File: config.mk
export PLATFORM = ihp-sg13g2
export DESIGN_NAME = mioc_pattern_tester
export DESIGN_NICKNAME = d
export VERILOG_FILES = /design/src/rtl/mioc_tester_pkg.sv /design/src/rtl/mioc_pattern_mem.sv /design/src/rtl/mioc_pattern_tester.sv
export SDC_FILE = /design/constraint.sdc
export NUM_CORES = 1
export LEC_CHECK = 0
export BUFFER_PORTS_ARGS = -buffer_cell sg13g2_buf_2
export CORE_ASPECT_RATIO = 0.8
export CORE_MARGIN = 22
export CORE_UTILIZATION = 40
export DETAILED_ROUTE_END_ITERATION = 10
export PLACE_DENSITY_LB_ADDON = 0.05
export SLEW_MARGIN = 30
export SYNTH_ARGS = -nofsm -noshare
export SYNTH_HDL_FRONTEND = slang
export SYNTH_HIERARCHICAL = 1
export SYNTH_SLANG_ARGS = --single-unit
export TNS_END_PERCENT = 5
File: constraint.sdc
create_clock -name clk -period 5.15 [get_ports clk]
set_input_delay 1.545 -clock clk [delete_from_list [all_inputs] [get_ports clk]]
set_output_delay 1.545 -clock clk [all_outputs]
set_load 0.02 [all_outputs]
File: src/rtl/mioc_tester_pkg.sv
// mioc_tester_pkg: shared state encoding and constants for the MIOC pattern tester
package mioc_tester_pkg;

    localparam int SYNC_STAGES = 2;

    typedef enum logic [2:0] {
        IDLE,
        APPLY,
        SETTLE,
        SYNC,
        SAMPLE,
        DONE
    } state_e;

endpackage

File: src/rtl/mioc_pattern_mem.sv
// mioc_pattern_mem: pattern register file, one write port and one asynchronous read port
module mioc_pattern_mem #(
    parameter int DEPTH = 16,
    parameter int W     = 6,
    parameter int AW    = $clog2(DEPTH)
) (
    input  logic          clk,
    input  logic          we,
    input  logic [AW-1:0] waddr,
    input  logic [W-1:0]  wdata,
    input  logic [AW-1:0] raddr,
    output logic [W-1:0]  rdata
);

    logic [W-1:0] mem_q [DEPTH];

    // contents are deliberately not reset so patterns survive a tester reset
    always_ff @(posedge clk) begin
        if (we) mem_q[waddr] <= wdata;
    end

    assign rdata = mem_q[raddr];

endmodule

File: src/rtl/mioc_pattern_tester.sv
// mioc_pattern_tester: applies stored stimulus to a gate, samples and checks its response
module mioc_pattern_tester
    import mioc_tester_pkg::*;
#(
    parameter int N_IN     = 4,
    parameter int N_OUT    = 1,
    parameter int DEPTH    = 16,
    parameter int SETTLE_W = 8,
    parameter int ERR_W    = 8
) (
    input  logic                     clk,
    input  logic                     rst_n,
    input  logic                     wr_en,
    input  logic [$clog2(DEPTH)-1:0] wr_addr,
    input  logic [N_IN-1:0]          wr_stim,
    input  logic [N_OUT-1:0]         wr_exp,
    input  logic [N_OUT-1:0]         wr_mask,
    input  logic [$clog2(DEPTH)-1:0] last_idx,
    input  logic [SETTLE_W-1:0]      settle_cycles,
    input  logic                     loop_mode,
    input  logic                     start,
    input  logic                     stop,
    output logic [N_IN-1:0]          dut_in,
    input  logic [N_OUT-1:0]         dut_out,
    output logic                     busy,
    output logic                     done,
    output logic                     aborted,
    output logic [ERR_W-1:0]         err_cnt,
    output logic                     first_err_valid,
    output logic [$clog2(DEPTH)-1:0] first_err_idx,
    output logic [7:0]               pass_cnt,
    output logic                     smp_valid,
    output logic [$clog2(DEPTH)-1:0] smp_idx,
    output logic [N_OUT-1:0]         smp_data
);

    localparam int AW = $clog2(DEPTH);
    localparam int W  = N_IN + 2 * N_OUT;

    state_e               state_q, state_d;
    logic [AW-1:0]        idx_q, idx_d;
    logic [AW-1:0]        first_err_idx_q, first_err_idx_d;
    logic [SETTLE_W-1:0]  cnt_q, cnt_d;
    logic [N_IN-1:0]      dut_in_q, dut_in_d;
    logic [N_OUT-1:0]     sync1_q, sync2_q;
    logic [ERR_W-1:0]     err_cnt_q, err_cnt_d;
    logic                 first_err_valid_q, first_err_valid_d;
    logic                 done_q, done_d;
    logic                 aborted_q, aborted_d;
    logic [7:0]           pass_cnt_q, pass_cnt_d;
    logic [W-1:0]         rd_word;
    logic [N_IN-1:0]      rd_stim;
    logic [N_OUT-1:0]     rd_exp, rd_mask;
    logic                 active, mismatch;

    assign active   = state_q inside {APPLY, SETTLE, SYNC, SAMPLE};
    assign {rd_stim, rd_exp, rd_mask} = rd_word;
    assign mismatch = |((sync2_q ^ rd_exp) & rd_mask);

    mioc_pattern_mem #(.DEPTH(DEPTH), .W(W)) u_mem (
        .clk   (clk),
        .we    (wr_en & ~active),
        .waddr (wr_addr),
        .wdata ({wr_stim, wr_exp, wr_mask}),
        .raddr (idx_q),
        .rdata (rd_word)
    );

    // sequencer: stop overrides everything while busy, otherwise step through the per-pattern phases
    always_comb begin
        state_d           = state_q;
        idx_d             = idx_q;
        cnt_d             = cnt_q;
        dut_in_d          = dut_in_q;
        err_cnt_d         = err_cnt_q;
        first_err_valid_d = first_err_valid_q;
        first_err_idx_d   = first_err_idx_q;
        pass_cnt_d        = pass_cnt_q;
        done_d            = done_q;
        aborted_d         = aborted_q;
        if (active && stop) begin
            state_d   = DONE;
            done_d    = 1'b1;
            aborted_d = 1'b1;
        end else begin
            case (state_q)
                IDLE, DONE: begin
                    if (start && !stop) begin
                        state_d           = APPLY;
                        idx_d             = '0;
                        err_cnt_d         = '0;
                        first_err_valid_d = 1'b0;
                        first_err_idx_d   = '0;
                        pass_cnt_d        = '0;
                        done_d            = 1'b0;
                        aborted_d         = 1'b0;
                    end
                end
                APPLY: begin
                    dut_in_d = rd_stim;
                    cnt_d    = settle_cycles;
                    state_d  = SETTLE;
                end
                SETTLE: begin
                    state_d = cnt_q <= SETTLE_W'(1) ? SYNC : SETTLE;
                    cnt_d   = cnt_q <= SETTLE_W'(1) ? SETTLE_W'(SYNC_STAGES - 1) : cnt_q - SETTLE_W'(1);
                end
                SYNC: begin
                    state_d = cnt_q == '0 ? SAMPLE : SYNC;
                    cnt_d   = cnt_q - SETTLE_W'(1);
                end
                SAMPLE: begin
                    if (mismatch) begin
                        err_cnt_d = &err_cnt_q ? err_cnt_q : err_cnt_q + ERR_W'(1);
                        if (!first_err_valid_q) begin
                            first_err_valid_d = 1'b1;
                            first_err_idx_d   = idx_q;
                        end
                    end
                    if (idx_q != last_idx) begin
                        idx_d   = idx_q + AW'(1);
                        state_d = APPLY;
                    end else if (loop_mode) begin
                        pass_cnt_d = pass_cnt_q + 8'd1;
                        idx_d      = '0;
                        state_d    = APPLY;
                    end else begin
                        state_d = DONE;
                        done_d  = 1'b1;
                    end
                end
                default: state_d = IDLE;
            endcase
        end
    end

    // state registers plus the two-stage synchroniser on the gate outputs
    always_ff @(posedge clk) begin
        if (!rst_n) begin
            state_q           <= IDLE;
            idx_q             <= '0;
            cnt_q             <= '0;
            dut_in_q          <= '0;
            sync1_q           <= '0;
            sync2_q           <= '0;
            err_cnt_q         <= '0;
            first_err_valid_q <= 1'b0;
            first_err_idx_q   <= '0;
            pass_cnt_q        <= '0;
            done_q            <= 1'b0;
            aborted_q         <= 1'b0;
        end else begin
            state_q           <= state_d;
            idx_q             <= idx_d;
            cnt_q             <= cnt_d;
            dut_in_q          <= dut_in_d;
            sync1_q           <= dut_out;
            sync2_q           <= sync1_q;
            err_cnt_q         <= err_cnt_d;
            first_err_valid_q <= first_err_valid_d;
            first_err_idx_q   <= first_err_idx_d;
            pass_cnt_q        <= pass_cnt_d;
            done_q            <= done_d;
            aborted_q         <= aborted_d;
        end
    end

    assign dut_in          = dut_in_q;
    assign busy            = active;
    assign done            = done_q;
    assign aborted         = aborted_q;
    assign err_cnt         = err_cnt_q;
    assign first_err_valid = first_err_valid_q;
    assign first_err_idx   = first_err_idx_q;
    assign pass_cnt        = pass_cnt_q;
    assign smp_valid       = (state_q == SAMPLE) & ~stop;
    assign smp_idx         = idx_q;
    assign smp_data        = sync2_q;

endmodule

File: ihp-sg13g2_excerpts/config.mk
# Some lines of ihp-sg13g2/config.mk
# The design's config.mk overrides what is set with ?=.
export DONT_USE_CELLS += \
sg13g2_lgcp_1 \
sg13g2_sighold \
sg13g2_slgcp_1 \
sg13g2_dfrbp_2
export CORE_MARGIN ?= 17.5
export PLACE_DENSITY ?= 0.65
export MIN_ROUTING_LAYER    ?= Metal2
export MAX_ROUTING_LAYER    ?= Metal5
File: ihp-sg13g2_excerpts/tech.lef
# Some lines of ihp-sg13g2/lef/sg13g2_tech.lef
LAYER Metal2
  TYPE ROUTING ;
  DIRECTION VERTICAL ;
  PITCH 0.48 ;
  WIDTH 0.20 ;
END Metal2
LAYER Metal3
  TYPE ROUTING ;
  DIRECTION HORIZONTAL ;
  PITCH 0.42 ;
  WIDTH 0.20 ;
END Metal3
LAYER Metal4
  TYPE ROUTING ;
  DIRECTION VERTICAL ;
  PITCH 0.48 ;
  WIDTH 0.20 ;
END Metal4
LAYER Metal5
  TYPE ROUTING ;
  DIRECTION HORIZONTAL ;
  PITCH 0.42 ;
  WIDTH 0.20 ;
END Metal5
# Some lines of ihp-sg13g2/lef/sg13g2_stdcell.lef
SITE CoreSite
  CLASS CORE ;
  SIZE 0.48 BY 3.78 ;
END CoreSite
File: ihp-sg13g2_excerpts/setRC.tcl
# Some lines of ihp-sg13g2/setRC.tcl
# kohm/um and pF/um, for estimates until the routed wires are extracted.
set_layer_rc -layer Metal2 -resistance 2.53519E-03 -capacitance 1.69121E-04
set_layer_rc -layer Metal3 -resistance 1.54329E-03 -capacitance 1.82832E-04
set_layer_rc -layer Metal4 -resistance 6.31424E-04 -capacitance 1.66454E-04
set_layer_rc -layer Metal5 -resistance 6.84051E-04 -capacitance 8.57431E-05
set_wire_rc -signal -resistance 2.07259E-03 -capacitance 1.73072E-04
set_wire_rc -clock -resistance 2.48603E-03 -capacitance 1.44812E-04
File: ihp-sg13g2_excerpts/cells.lib
/* Excerpt of the cell library that the flow read, with its values unchanged. It holds, for a
   selection of cell families, the type with the most instances after synthesis of run 1. Some cells
   of the worst setup path after layout of run 1 are included. Some of that path's arcs have their
   delay table, in full. The other tables are samples, cut to their first index points. Everything
   else is left out. */
/* ihp-sg13g2/lib/sg13g2_stdcell_typ_1p20V_25C.lib */
library (sg13g2_stdcell_typ_1p20V_25C) {
  delay_model : table_lookup;
  capacitive_load_unit (1,pf);
  leakage_power_unit : "1pW";
  time_unit : "1ns";
  voltage_unit : "1V";
  input_threshold_pct_fall : 50;
  input_threshold_pct_rise : 50;
  nom_temperature : 25;
  nom_voltage : 1.2;
  output_threshold_pct_fall : 50;
  output_threshold_pct_rise : 50;
  slew_lower_threshold_pct_fall : 20;
  slew_lower_threshold_pct_rise : 20;
  slew_upper_threshold_pct_fall : 80;
  slew_upper_threshold_pct_rise : 80;
  operating_conditions (sg13g2_stdcell_typ_1p20V_25C) {
    process : 1;
    temperature : 25;
    voltage : 1.2;
  }
  lu_table_template (TIMING_DELAY_7x7ds1) {
    variable_1 : input_net_transition;
    variable_2 : total_output_net_capacitance;
  }
  power_lut_template (passive_POWER_7x1ds1) {
    variable_1 : input_transition_time;
  }
  cell (sg13g2_buf_2) {
    area : 9.072;
    pin (X) {
      direction : "output";
      function : "A";
      max_capacitance : 0.6;
      timing () {
        related_pin : "A";
        timing_sense : positive_unate;
        timing_type : combinational;
        cell_rise (TIMING_DELAY_7x7ds1) {
          index_1 ("0.0186, 0.0966, 0.174, 0.3294, 0.6408, 1.263, 2.5074");
          index_2 ("0.001, 0.0468, 0.078, 0.1296, 0.216, 0.36, 0.6");
          values ( \
            "0.0560683, 0.126202, 0.169967, 0.241918, 0.362315, 0.562233, 0.895548", \
            "0.0935084, 0.164723, 0.20844, 0.280341, 0.400506, 0.601202, 0.934418", \
            "0.117733, 0.190429, 0.234213, 0.306203, 0.42641, 0.626761, 0.960431", \
            "0.152792, 0.229717, 0.272788, 0.344359, 0.46425, 0.664215, 0.997503", \
            "0.200937, 0.287749, 0.330368, 0.401223, 0.520785, 0.719891, 1.05289", \
            "0.26609, 0.368462, 0.411913, 0.48229, 0.601108, 0.800279, 1.13212", \
            "0.354724, 0.48041, 0.528316, 0.600564, 0.719995, 0.917843, 1.24889" \
          );
        }
        cell_fall (TIMING_DELAY_7x7ds1) {
          index_1 ("0.0186, 0.0966, 0.174, 0.3294, 0.6408, 1.263, 2.5074");
          index_2 ("0.001, 0.0468, 0.078, 0.1296, 0.216, 0.36, 0.6");
          values ( \
            "0.0610477, 0.122568, 0.157706, 0.215185, 0.311077, 0.470558, 0.736255", \
            "0.0973287, 0.160149, 0.195372, 0.252816, 0.348678, 0.508213, 0.773823", \
            "0.121182, 0.185907, 0.221283, 0.278717, 0.374545, 0.533945, 0.799671", \
            "0.154834, 0.224317, 0.259635, 0.317004, 0.4127, 0.572011, 0.837483", \
            "0.200369, 0.278554, 0.314848, 0.371552, 0.466412, 0.625818, 0.890958", \
            "0.25536, 0.348347, 0.386094, 0.442896, 0.537948, 0.696205, 0.961124", \
            "0.323575, 0.436744, 0.478766, 0.539276, 0.635419, 0.794093, 1.05872" \
          );
        }
      }
    }
    pin (A) {
      direction : "input";
      capacitance : 0.00261926;
    }
  }
  cell (sg13g2_dfrbpq_1) {
    area : 48.9888;
    cell_leakage_power : 510.516;
    pin (Q) {
      direction : "output";
      function : "IQ";
      max_capacitance : 0.3;
    }
    pin (CLK) {
      direction : "input";
      capacitance : 0.00276968;
      internal_power () {
        rise_power (passive_POWER_7x1ds1) {
          index_1 ("0.0186, 0.0966");
          values ( \
            "0.0110468, 0.0106605" \
          );
        }
      }
    }
    pin (D) {
      direction : "input";
      capacitance : 0.00141962;
    }
    pin (RESET_B) {
      direction : "input";
      capacitance : 0.00508666;
    }
    ff (IQ,IQN) {
      clear : "RESET_B'";
      clocked_on : "CLK";
      next_state : "D";
    }
  }
  cell (sg13g2_mux2_1) {
    area : 18.144;
    cell_leakage_power : 246.339;
    pin (X) {
      direction : "output";
      function : "(!S*A0)+(S*A1)";
      max_capacitance : 0.3;
    }
    pin (A0) {
      direction : "input";
      capacitance : 0.00278055;
    }
    pin (A1) {
      direction : "input";
      capacitance : 0.00288461;
    }
    pin (S) {
      direction : "input";
      capacitance : 0.00505031;
    }
  }
  cell (sg13g2_nand2_1) {
    area : 7.2576;
    cell_leakage_power : 81.2456;
    pin (Y) {
      direction : "output";
      function : "!(A*B)";
      max_capacitance : 0.3;
    }
    pin (A) {
      direction : "input";
      capacitance : 0.00288593;
    }
    pin (B) {
      direction : "input";
      capacitance : 0.00297812;
    }
  }
  cell (sg13g2_nor3_2) {
    area : 16.3296;
    pin (Y) {
      direction : "output";
      function : "!(A+B+C)";
      max_capacitance : 0.6;
      timing () {
        related_pin : "B";
        timing_sense : negative_unate;
        timing_type : combinational;
        cell_rise (TIMING_DELAY_7x7ds1) {
          index_1 ("0.0186, 0.0966, 0.174, 0.3294, 0.6408, 1.263, 2.5074");
          index_2 ("0.001, 0.0468, 0.078, 0.1296, 0.216, 0.36, 0.6");
          values ( \
            "0.0646975, 0.269395, 0.406645, 0.633352, 1.01275, 1.64505, 2.69874", \
            "0.0892436, 0.298488, 0.43628, 0.663492, 1.04352, 1.67575, 2.72967", \
            "0.103805, 0.324675, 0.46273, 0.689967, 1.07028, 1.70316, 2.75697", \
            "0.121817, 0.374676, 0.516109, 0.744561, 1.12484, 1.75806, 2.81241", \
            "0.144463, 0.459076, 0.61494, 0.853322, 1.23753, 1.87139, 2.92623", \
            "0.178861, 0.584793, 0.771326, 1.04058, 1.44919, 2.09473, 3.1501", \
            "0.233236, 0.762208, 1.00207, 1.33103, 1.8054, 2.50736, 3.5984" \
          );
        }
      }
    }
    pin (A) {
      direction : "input";
      capacitance : 0.00575969;
    }
    pin (B) {
      direction : "input";
      capacitance : 0.0057518;
    }
    pin (C) {
      direction : "input";
      capacitance : 0.00557185;
    }
  }
}
-- The excerpt's cells in the synthesized netlist of run 1
- instances and area (library cell ; count ; area (um^2)):
    dfrbpq_1 ; 140 ; 6858.4
    mux2_1 ; 107 ; 1941.4
    nand2_1 ; 39 ; 283.0
    nor3_2 ; 9 ; 147.0
    buf_2 ; 9 ; 81.6
    types not in the excerpt (33) ; 300 ; 3590.1
    all cells ; 604 ; 12901.6

-- Worst setup path after layout of run 1, arc by arc
Extracted parasitics: loads include the wires, and delays are computed at the effective capacitance, not at the whole load.
- path type: input-to-output
- input arrival: 1.5450 ns
- arcs (library cell ; timing arc ; transitions ; wire delay to the input (ns) ; input transition (ns) ; output load (pF) ; cell delay (ns) ; arrival at the output (ns)):
    buf_2 ; A -> X ; fall -> fall ; 0.0001 ; 0.0002 ; 0.0186 ; 0.0759 ; 1.6210
    nor3_2 ; B -> Y ; fall -> rise ; 0.0003 ; 0.0398 ; 0.0225 ; 0.1679 ; 1.7892
    buf_2 ; A -> X ; rise -> rise ; 0.0004 ; 0.1855 ; 0.0226 ; 0.1546 ; 1.9442
- arrival time: 1.9445 ns
- data required time: 3.6050 ns
- path slack: 1.6605 ns

==> results of run 1 <==
==> power by group through the flow <==
stage	sequential (mW)	combinational (mW)	clock [mW]
final	1.83	0.297	1.33
after CTS	1.83	0.299	1.34
after global routing	1.85	0.328	1.39
after floorplan	1.81	0.235	0
after detailed placement	1.84	0.294	0
after global placement	1.84	0.290	0
==> logic make-up after synthesis <==
| logic type | count (synthesis) |
|---|---|
| AOI/OAI and AO/OA | 85 |
| xor gates and xnor gates | 5 |
| buffers and inverters | 51 |
| DFF | 140 |
| muxes | 131 |
| other | 2 |
| and+or+nand+nor | 190 |
==> layer usage <==
layer / GRT usage / part of all wire
Metal5: 0 / 0
Metal4: 0 / 0.0062
Metal3: 0.1218 / 0.47
Metal2: 0.1596 / 0.52
==> cell usage in the layout, fill, tap and decap left out, types with 16 or more instances in the layout <==
master / netlist / routed
a21oi_1: 28 / 28
and2_1: 26 / 26
buf_1: 15 / 38
buf_16: 0 / 16
buf_2: 9 / 62
buf_8: 2 / 33
dfrbpq_1: 140 / 140
inv_1: 18 / 30
mux2_1: 107 / 107
mux4_1: 24 / 24
nand2_1: 39 / 39
nor2_1: 31 / 31
o21ai_1: 31 / 31
tiehi: 2 / 140
==> path summary, 6_finish.rpt <==
| kind | startpoint | to | slack [ns] |
|---|---|---|---|
| max | stop | smp_valid | 1.66 |
| max reg2reg | smp_idx[2] | first_err_idx[0] | 2.38 |
| min | sync1_q | smp_data | 0.26 |
| min reg2reg | sync1_q | smp_data | 0.26 |
==> metrics by stage <==
step,power [mW],area (um2),hold WS (ns),worst slack (ns)
after global routing,3.567,15990,0.2845,1.632
after floorplan,2.050,13900,0.2490,1.746
after CTS,3.472,15990,0.2644,1.659
after detailed placement,2.136,14420,0.2565,1.661
after global placement,2.125,14420,0.2533,1.669
final,3.456,15990,0.2604,1.660
==> cell type report <==
class / count / area [um2]
Clock inverter: 12 / 65.32
Tie cell: 140 / 1016
Fill cell: 1801 / 15870
Timing Repair Buffer: 100 / 838.3
Sequential cell: 140 / 6858
Inverter: 19 / 105.2
Clock buffer: 49 / 1504
Multi-Input combinational cell: 411 / 5599
==> worst register-to-register path, stage by stage, from the launching register on <==
cell	delay, ns
dfrbpq_1	0.39
buf_1	0.27
buf_1	0.33
mux4_1	0.32
a22oi_1	0.13
nand2_1	0.12
nand2b_1	0.12
a21o_1	0.12
a221oi_1	0.44
nand2b_2	0.22
mux2_1	0.19
==> sequential cells by signal (all words and copies together) (netlist names), 3 cells and up <==
| signal | count |
|---|---|
| u_mem/mem_q | 96 |
| cnt_q | 8 |
| state_q | 3 |
| err_cnt | 8 |
| first_err_idx | 4 |
| dut_in | 4 |
| pass_cnt | 8 |
| smp_idx | 4 |
==> results by group, run 1 <==
Clock tree
  • Count of hold buffers inserted by post-cts repair: 0
  • Htree depth: 5
  • Reg clk slew, reported paths: 0.03 ns
  • CTS tree: done
  • Clk buf depth: 3
  • Cts repair resizes: 0
  • Root Buffer Master: buf_8
  • Post-CTS Setup Bufs: 0
  • CTS buffer count: roughly 50
  • Worst skew pair latency: between 0.3 and 0.4 ns
  • Sink Count: 140

Floorplan
  • Die footprint: 50,090 um2
  • Row count: 42
  • TAP cells: 0
  • Die height: around 200 um
  • I/O Pins: 63
  • Die width: 244.8 um
  • Core area: 31,850 um2
  • Starting Density: 0.4050

Worst setup path
  • CP Buf/Inv Count: 2
  • R2R depth: 10
  • Worst-path fanout max: 5
  • Most used cell, CP: buf_2
  • Crit path depth: 3
  • CP cell instances: buf_2 > nor3_2 > buf_2
  • Crit path max-delay family: buffers and inverters
  • Crit-path max cell delay: 0.17 ns
  • Critical path class: in -> out
  • Critical path launch point type: input port
  • Required time of the critical path: ~3.6 ns
  • Slowest CP cell: nor3_2
  • WP data arrival: 1.94 ns
  • Setup crit end kind: output pin

Routing
  • Vias per cell: about 6
  • WL Metal2: 13.58 mm
  • Routed WL: around 26 mm
  • Metal4 WL: 160 um
  • DRC viols: 0
  • Routed WL per cell: a little under 30 um
  • Total number of vias: ~5,100
  • Antenna viol nets, final: 0
  • Starting DRT DRC Count: 261
  • Drt pass-1 iters: 4
  • Routed Metal3 length: roughly 12 mm

Global route
  • Gr ovfl total: 0
  • First-pass GRT wire length: 39.46 mm
  • Initial antenna violation count: 0
  • Largest net degree at the start of global routing: 17
  • Total GRT Usage: 0.06949
  • Vias in the first global route: 5,558

STA
  • Fin Setup TNS: 0 ns
  • Tcrit/Tclk final: 0.6776
  • Fin crit period: roughly 3.5 ns
  • Final hold vios: 0
  • Worst Max-Slew Pin Slew: about 0.54 ns
  • Maximum clock frequency: roughly 0.29 GHz
  • Worst rel slew slack: 0.7857
  • Endpoints failing setup: 0
  • Max-slew violations: 0
  • Max-fanout violation count: 1
  • Clock Skew: 0.007343 ns
  • RSZ-0062 raised after global routing: false

Outcome
  • Status: finished, violations left
  • Failing checks: fanout limit

Job
  • Max-cap violations: 0

Synthesis
  • Top-count cell post-synth: dfrbpq_1
  • Sequential-to-total area share from yosys stat: 0.5316
  • Synth top area share: 0.5316
  • Simple-gate portion of the synthesized area: 0.1411
  • Post-synthesis compound-gate area fraction: 0.06591
  • Post-synthesis mux area share: 0.2214
  • Area contributors post-synth: dfrbpq_1 (53%), mux2_1 (15%), mux4_1 (7.1%)
  • Mapped cell area: 12,900 um2
  • Post-synthesis xor/xnor area fraction: 0.005625
  • #FFs+latches synth: 140
  • Main combinational cell family by area after synthesis: multiplexers
  • Avg Cell Area, Syn: around 21 um2
  • Syn Inst Count: about 600
  • Post-synth cell types: 38
  • Synth area leader: dfrbpq_1
  • Ys flop type: dfrbpq_1
  • Synth cell count leaders: dfrbpq_1 (140), mux2_1 (107), nand2_1 (39), nor2_1 (31), o21ai_1 (31)
  • Synth Warn #: 4

Pwr
  • Comb pwr share: 0.086
  • Switching Share: 0.1729
  • Pwr Density: approximately 220 nW/um2
  • Clock power frac: 0.384
  • Psw: about 0.6 mW
  • Peak VDD IR: between 0.003 and 0.004 V
  • Internal: 2.857 mW
  • LEAKAGE: ~1100 nW
  • Sequential power share: 0.530

Finish
  • Nets@finish: between 800 and 900
  • Area Growth Syn to Fin: 23.91%
  • Ratio of cells with drive above 1 in the final layout: 0.1584
  • Util after Layout: 0.5019
  • Non-Filler Instances: 871
  • Diode count: 0

Placement
  • Final GP Congestion: ~0.49
  • Cell Count Post-Placement: 810
  • DPL Wire Length: between 15 and 20 mm
  • PortBufs: 62

Worst hold path
  • Hold Path Depth: 1
  • Worst Hold Class: reg -> reg
Power figures use the tool's default switching activity.
==> inputs of run 2 (changes only) <==
==> constraint.sdc (replaced) <==
create_clock -name clk -period 3.5 [get_ports clk]
set_input_delay 1.05 -clock clk [delete_from_list [all_inputs] [get_ports clk]]
set_output_delay 1.05 -clock clk [all_outputs]
set_load 0.02 [all_outputs]
==> run 2 against run 1 <==
The run still ends with fanout limit unresolved; final cell count shrank 0.11%; clock skew shrank 0.0011 ns; power grew 47%; register-to-register slack lost 1.3 ns; largest cell class unchanged.
==> results by group, run 2 (synthesis gave the netlist of run 1 again) <==
Outcome
  • Status: finished, violations left
  • Failing checks: fanout limit

Clock tree
  • Clk buf depth: 3
  • Cts repair resizes: 0
  • Htree depth: 5
  • Count of hold buffers inserted by post-cts repair: 0
  • Worst skew pair latency: approximately 0.37 ns
  • CTS buffer count: approximately 50
  • Post-CTS Setup Bufs: 0
  • Reg clk slew, reported paths: 0.02 ns
  • Sink Count: 140
  • CTS tree: done
  • Root Buffer Master: buf_8

STA
  • Worst Max-Slew Pin Slew: 0.5237 ns
  • Worst rel slew slack: 0.7912
  • Hold slack: between 0.2 and 0.3 ns
  • Fin Setup TNS: 0 ns
  • Max-slew violations: 0
  • Fin crit period: about 2.5 ns
  • Final hold vios: 0
  • RSZ-0062 raised after global routing: false
  • Tcrit/Tclk final: 0.7143
  • Endpoints failing setup: 0
  • Max-fanout violation count: 1
  • Clock Skew: 0.006236 ns
  • Maximum clock frequency: roughly 0.4 GHz

Routing
  • Vias per cell: about 5.7
  • WL Metal2: 13.15 mm
  • Routed Metal3 length: 12.00 mm
  • Drt pass-1 iters: 4
  • Starting DRT DRC Count: 150
  • Total number of vias: between 4,000 and 5,000
  • Routed WL: between 20 and 30 mm
  • Routed WL per cell: 29.04 um
  • Antenna viol nets, final: 0
  • Metal4 WL: 114 um
  • DRC viols: 0

Worst hold path
  • Worst Hold Class: reg -> reg
  • Hold path startpoint: sync1_q
  • Hold Path Depth: 1
  • Hold EP: smp_data

Placement
  • PortBufs: 62
  • Post-placement cell area: about 14,000 um2
  • Final GP Congestion: just under 0.5
  • Cell Count Post-Placement: ~800
  • DPL Wire Length: 19.17 mm

Finish
  • Ratio of cells with drive above 1 in the final layout: 0.1621
  • Most frequent cells in the layout: dfrbpq_1 (140), tiehi (140), mux2_1 (107)
  • Area Growth Syn to Fin: 23.89%
  • Max FFs per register: 96
  • Final instance area: about 16,000 um2
  • Non-Filler Instances: 870
  • Largest register by flop count: u_mem/mem_q
  • Nets@finish: about 890
  • Diode count: 0

Floorplan
  • Starting Density: 0.4050
  • Core area: ~32,000 um2
  • I/O Pins: 63
  • Die width: approximately 240 um
  • Die height: between 200 and 250 um
  • Die footprint: approximately 50,000 um2
  • Row count: between 40 and 50
  • TAP cells: 0

Worst setup path
  • Setup crit end kind: output pin
  • Flop2flop setup slack: approximately 1.1 ns
  • FF-to-FF End: first_err_idx[0]
  • Slowest CP cell: nor3_2
  • RR Startpoint: smp_idx[2]
  • CP cell instances: buf_2 > nor3_2 > buf_2
  • Required time of the critical path: around 2.5 ns
  • Crit path max-delay family: buffers and inverters
  • R2R depth: 10
  • CP Buf/Inv Count: 2
  • WP data arrival: 1.45 ns
  • Critical path class: in -> out
  • Crit-path max cell delay: 0.17 ns
  • Worst-path fanout max: 5
  • Most used cell, CP: buf_2
  • Critical path launch point type: input port

Global route
  • Vias in the first global route: around 5,500
  • First-pass GRT wire length: slightly below 40 mm
  • Largest net degree at the start of global routing: 17
  • Total GRT Usage: 0.06870
  • Initial antenna violation count: 0
  • Gr ovfl total: 0

Pwr
  • Pwr Density: ~320 nW/um2
  • Total Power: 5.064 mW
  • LEAKAGE: around 1100 nW
  • Peak VDD IR: about 0.0069 V

Job
  • Max-cap violations: 0
## run 2: power breakdown
part,total [mW],internal [mW],switching [mW]
sequential,2.69,2.59,0.109
combinational,0.435,0.255,0.179
clock,1.94,1.36,0.571
total,5.06,4.20,0.859
## run 2: per-stage QoR
| stage | utilization | setup slack (ns) |
|---|---|---|
| 6_report | 0.5018 | 0.9998 |
| 5_1_grt | 0.5018 | 0.9012 |
| 4_1_cts | 0.5018 | 0.9906 |
| 3_5_place_dp | 0.4526 | 0.9923 |
| 3_3_place_gp | 0.4526 | 1.010 |
| 2_1_floorplan | - | 1.086 |
## run 2: how the worst max path moves through the flow
stage                     from          endpoint  slack, ns  cells past startpoint
floorplan                 stop         smp_valid       1.09                      2
global placement          stop         smp_valid       1.01                      3
detailed placement        stop         smp_valid       0.99                      3
CTS                       stop         smp_valid       0.99                      3
global route        smp_idx[2]  first_err_idx[0]       0.90                     10
finish                    stop         smp_valid        1.0                      3
## run 2: layout make-up
class                           count  area [um2]
Sequential cell                   140        6858
Tie cell                          140        1016
Timing Repair Buffer               99       836.4
Multi-Input combinational cell    411        5599
Clock inverter                     12       65.32
Inverter                           19       105.2
Fill cell                        1776       15870
Clock buffer                       49        1504
## run 2: metal layers
metal / part of all wire / up-vias / track usage
Metal5: 0 / - / 0
Metal4: 0.0045 / 0 / 0
Metal3: 0.47 / 21 / 0.1195
Metal2: 0.52 / 2276 / 0.1588
Metal1: - / 2699 / -
==> inputs of run 3 (changes only) <==
==> constraint.sdc (replaced) <==
create_clock -name clk -period 2.41 [get_ports clk]
set_input_delay 0.723 -clock clk [delete_from_list [all_inputs] [get_ports clk]]
set_output_delay 0.723 -clock clk [all_outputs]
set_load 0.02 [all_outputs]
==> run 3 against run 2 <==
Largest power group unchanged; highest routed layer unchanged; combinational power up 47%; final cell count up 0.57%; clock power up 46%; routed wire length up 1.3%; sequential power up 45%; clock skew down 0.0021 ns; the flow still finishes with violations (fanout limit); critical path depth up 4; flip-flop and latch count unchanged; hold slack worse by 0.0013 ns.
==> results by group, run 3 (synthesis gave the netlist of run 1 again) <==
STA
  • Final hold vios: 0
  • Worst Max-Slew Pin Slew: 0.5636 ns
  • Fin crit period: a little over 2 ns
  • Tcrit/Tclk final: 0.8362
  • RSZ-0062 raised after global routing: false
  • Fin Setup TNS: 0 ns
  • Worst rel slew slack: 0.7752
  • Max-fanout violation count: 1
  • Endpoints failing setup: 0
  • Clock Skew: 0.004166 ns
  • Maximum clock frequency: ~0.5 GHz
  • Max-slew violations: 0

Routing
  • Vias per cell: between 5 and 6
  • Drt pass-1 iters: 4
  • Starting DRT DRC Count: roughly 190
  • DRC viols: 0
  • Routed WL per cell: 29.25 um
  • Total number of vias: roughly 5,100
  • Routed WL: 25.59 mm
  • Antenna viol nets, final: 0

Clock tree
  • Cts repair resizes: 0
  • Sink Count: 140
  • Clk buf depth: 3
  • Htree depth: 5
  • Post-CTS Setup Bufs: 0
  • CTS buffer count: a little under 50
  • Root Buffer Master: buf_8
  • Worst skew pair latency: approximately 0.37 ns
  • Count of hold buffers inserted by post-cts repair: 0
  • Reg clk slew, reported paths: 0.03 ns
  • CTS tree: done

Finish
  • Diode count: 0
  • Max FFs per register: 96
  • Non-Filler Instances: about 880
  • Ratio of cells with drive above 1 in the final layout: 0.1600
  • FILL cells: roughly 1,800
  • Area Growth Syn to Fin: 24.16%
  • Nets@finish: 894
  • Largest register by flop count: u_mem/mem_q
  • Most frequent cells in the layout: dfrbpq_1 (140), tiehi (140), mux2_1 (107)
  • Util after Layout: 0.5029

Floorplan
  • TAP cells: 0
  • Die width: 244.8 um
  • Starting Density: 0.4050
  • Die footprint: between 50,000 and 60,000 um2
  • I/O Pins: 63
  • Core area: 31,850 um2
  • Die height: slightly above 200 um
  • Row count: between 40 and 50

Pwr
  • Switching Share: 0.1743
  • Pwr Density: approximately 460 nW/um2
  • Sequential power share: 0.529
  • Peak VDD IR: 0.005917 V
  • LEAKAGE: 1094 nW
  • Internal: slightly above 6 mW
  • Clock power frac: 0.384
  • Psw: 1.289 mW
  • Comb pwr share: 0.087

Worst setup path
  • Crit path max-delay family: simple AND/OR/NAND/NOR gates
  • Worst-path fanout max: 8
  • Critical path launch point type: flip-flop
  • Crit-path max cell delay: roughly 0.49 ns
  • WP data arrival: roughly 2.3 ns
  • Setup crit end kind: flip-flop
  • CP Buf/Inv Count: 1
  • Required time of the critical path: ~2.7 ns
  • CP cell instances: buf_1 > or3_1 > and2_1 > nor2b_1 > nand2b_1 > nor4_2 > mux2_1
  • Slowest CP cell: nor4_2
  • Critical path class: reg -> reg

Placement
  • PortBufs: 62
  • Cell Count Post-Placement: between 800 and 900
  • Final GP Congestion: between 0.4 and 0.5
  • DPL Wire Length: approximately 19 mm

Outcome
  • Failing checks: fanout limit
  • Status: finished, violations left

Global route
  • Initial antenna violation count: 0
  • Largest net degree at the start of global routing: 17
  • Vias in the first global route: ~5,500
  • Gr ovfl total: 0
  • First-pass GRT wire length: 39.28 mm
  • Total GRT Usage: 0.06957

Worst hold path
  • Worst Hold Class: reg -> reg

Job
  • Max-cap violations: 0
-- run 3: worst paths after layout --
kind	from	end	slack, ns	cells after the start
setup reg to reg	state_q[0]	u_mem/mem_q[0][1]	0.39	7
hold / removal	sync1_q	smp_data	0.26	1
hold reg to reg	sync1_q	smp_data	0.26	1
setup / recovery	state_q[0]	u_mem/mem_q[0][1]	0.39	7
-- run 3: power by group through the flow --
stage          Clock, mW  Combinational (mW)  Sequential, mW
3_5_place_dp           0               0.635            3.94
3_3_place_gp           0               0.628            3.93
2_1_floorplan          0               0.503            3.88
5_1_grt             2.99               0.701            3.95
6_report            2.84               0.641            3.91
4_1_cts             2.87               0.642            3.92
-- run 3: per-stage QoR --
stage	hold WS (ns)	worst slack, ns	power (mW)	cell area, um2
floorplan	0.2490	0.4768	4.381	13900
global placement	0.2530	0.2958	4.561	14450
detailed placement	0.2547	0.2534	4.576	14450
CTS	0.2635	0.3641	7.430	16020
global route	0.2696	0.2155	7.643	16020
finish	0.2605	0.3948	7.397	16020
-- run 3: area by class of cell --
cell class / count / area, um2 / share of cell area
Clock buffer: 49 / 1504 / 0.09390
Clock inverter: 12 / 65.32 / 0.004077
Inverter: 19 / 105.2 / 0.006569
Multi-Input combinational cell: 411 / 5599 / 0.3495
Sequential cell: 140 / 6858 / 0.4281
Tie cell: 140 / 1016 / 0.06343
Timing Repair Buffer: 104 / 870.9 / 0.05437
-- run 3: routing by layer --
| layer | up-vias | track usage | wire length [um] | share of wire |
|---|---|---|---|---|
| Metal3 | 49 | 0.1234 | 12510 | 0.49 |
| Metal1 | 2714 | - | - | - |
| Metal2 | 2321 | 0.1577 | 12860 | 0.50 |
| Metal4 | 0 | 0.00008690 | 225 | 0.0088 |
| Metal5 | - | 0 | 0 | 0 |
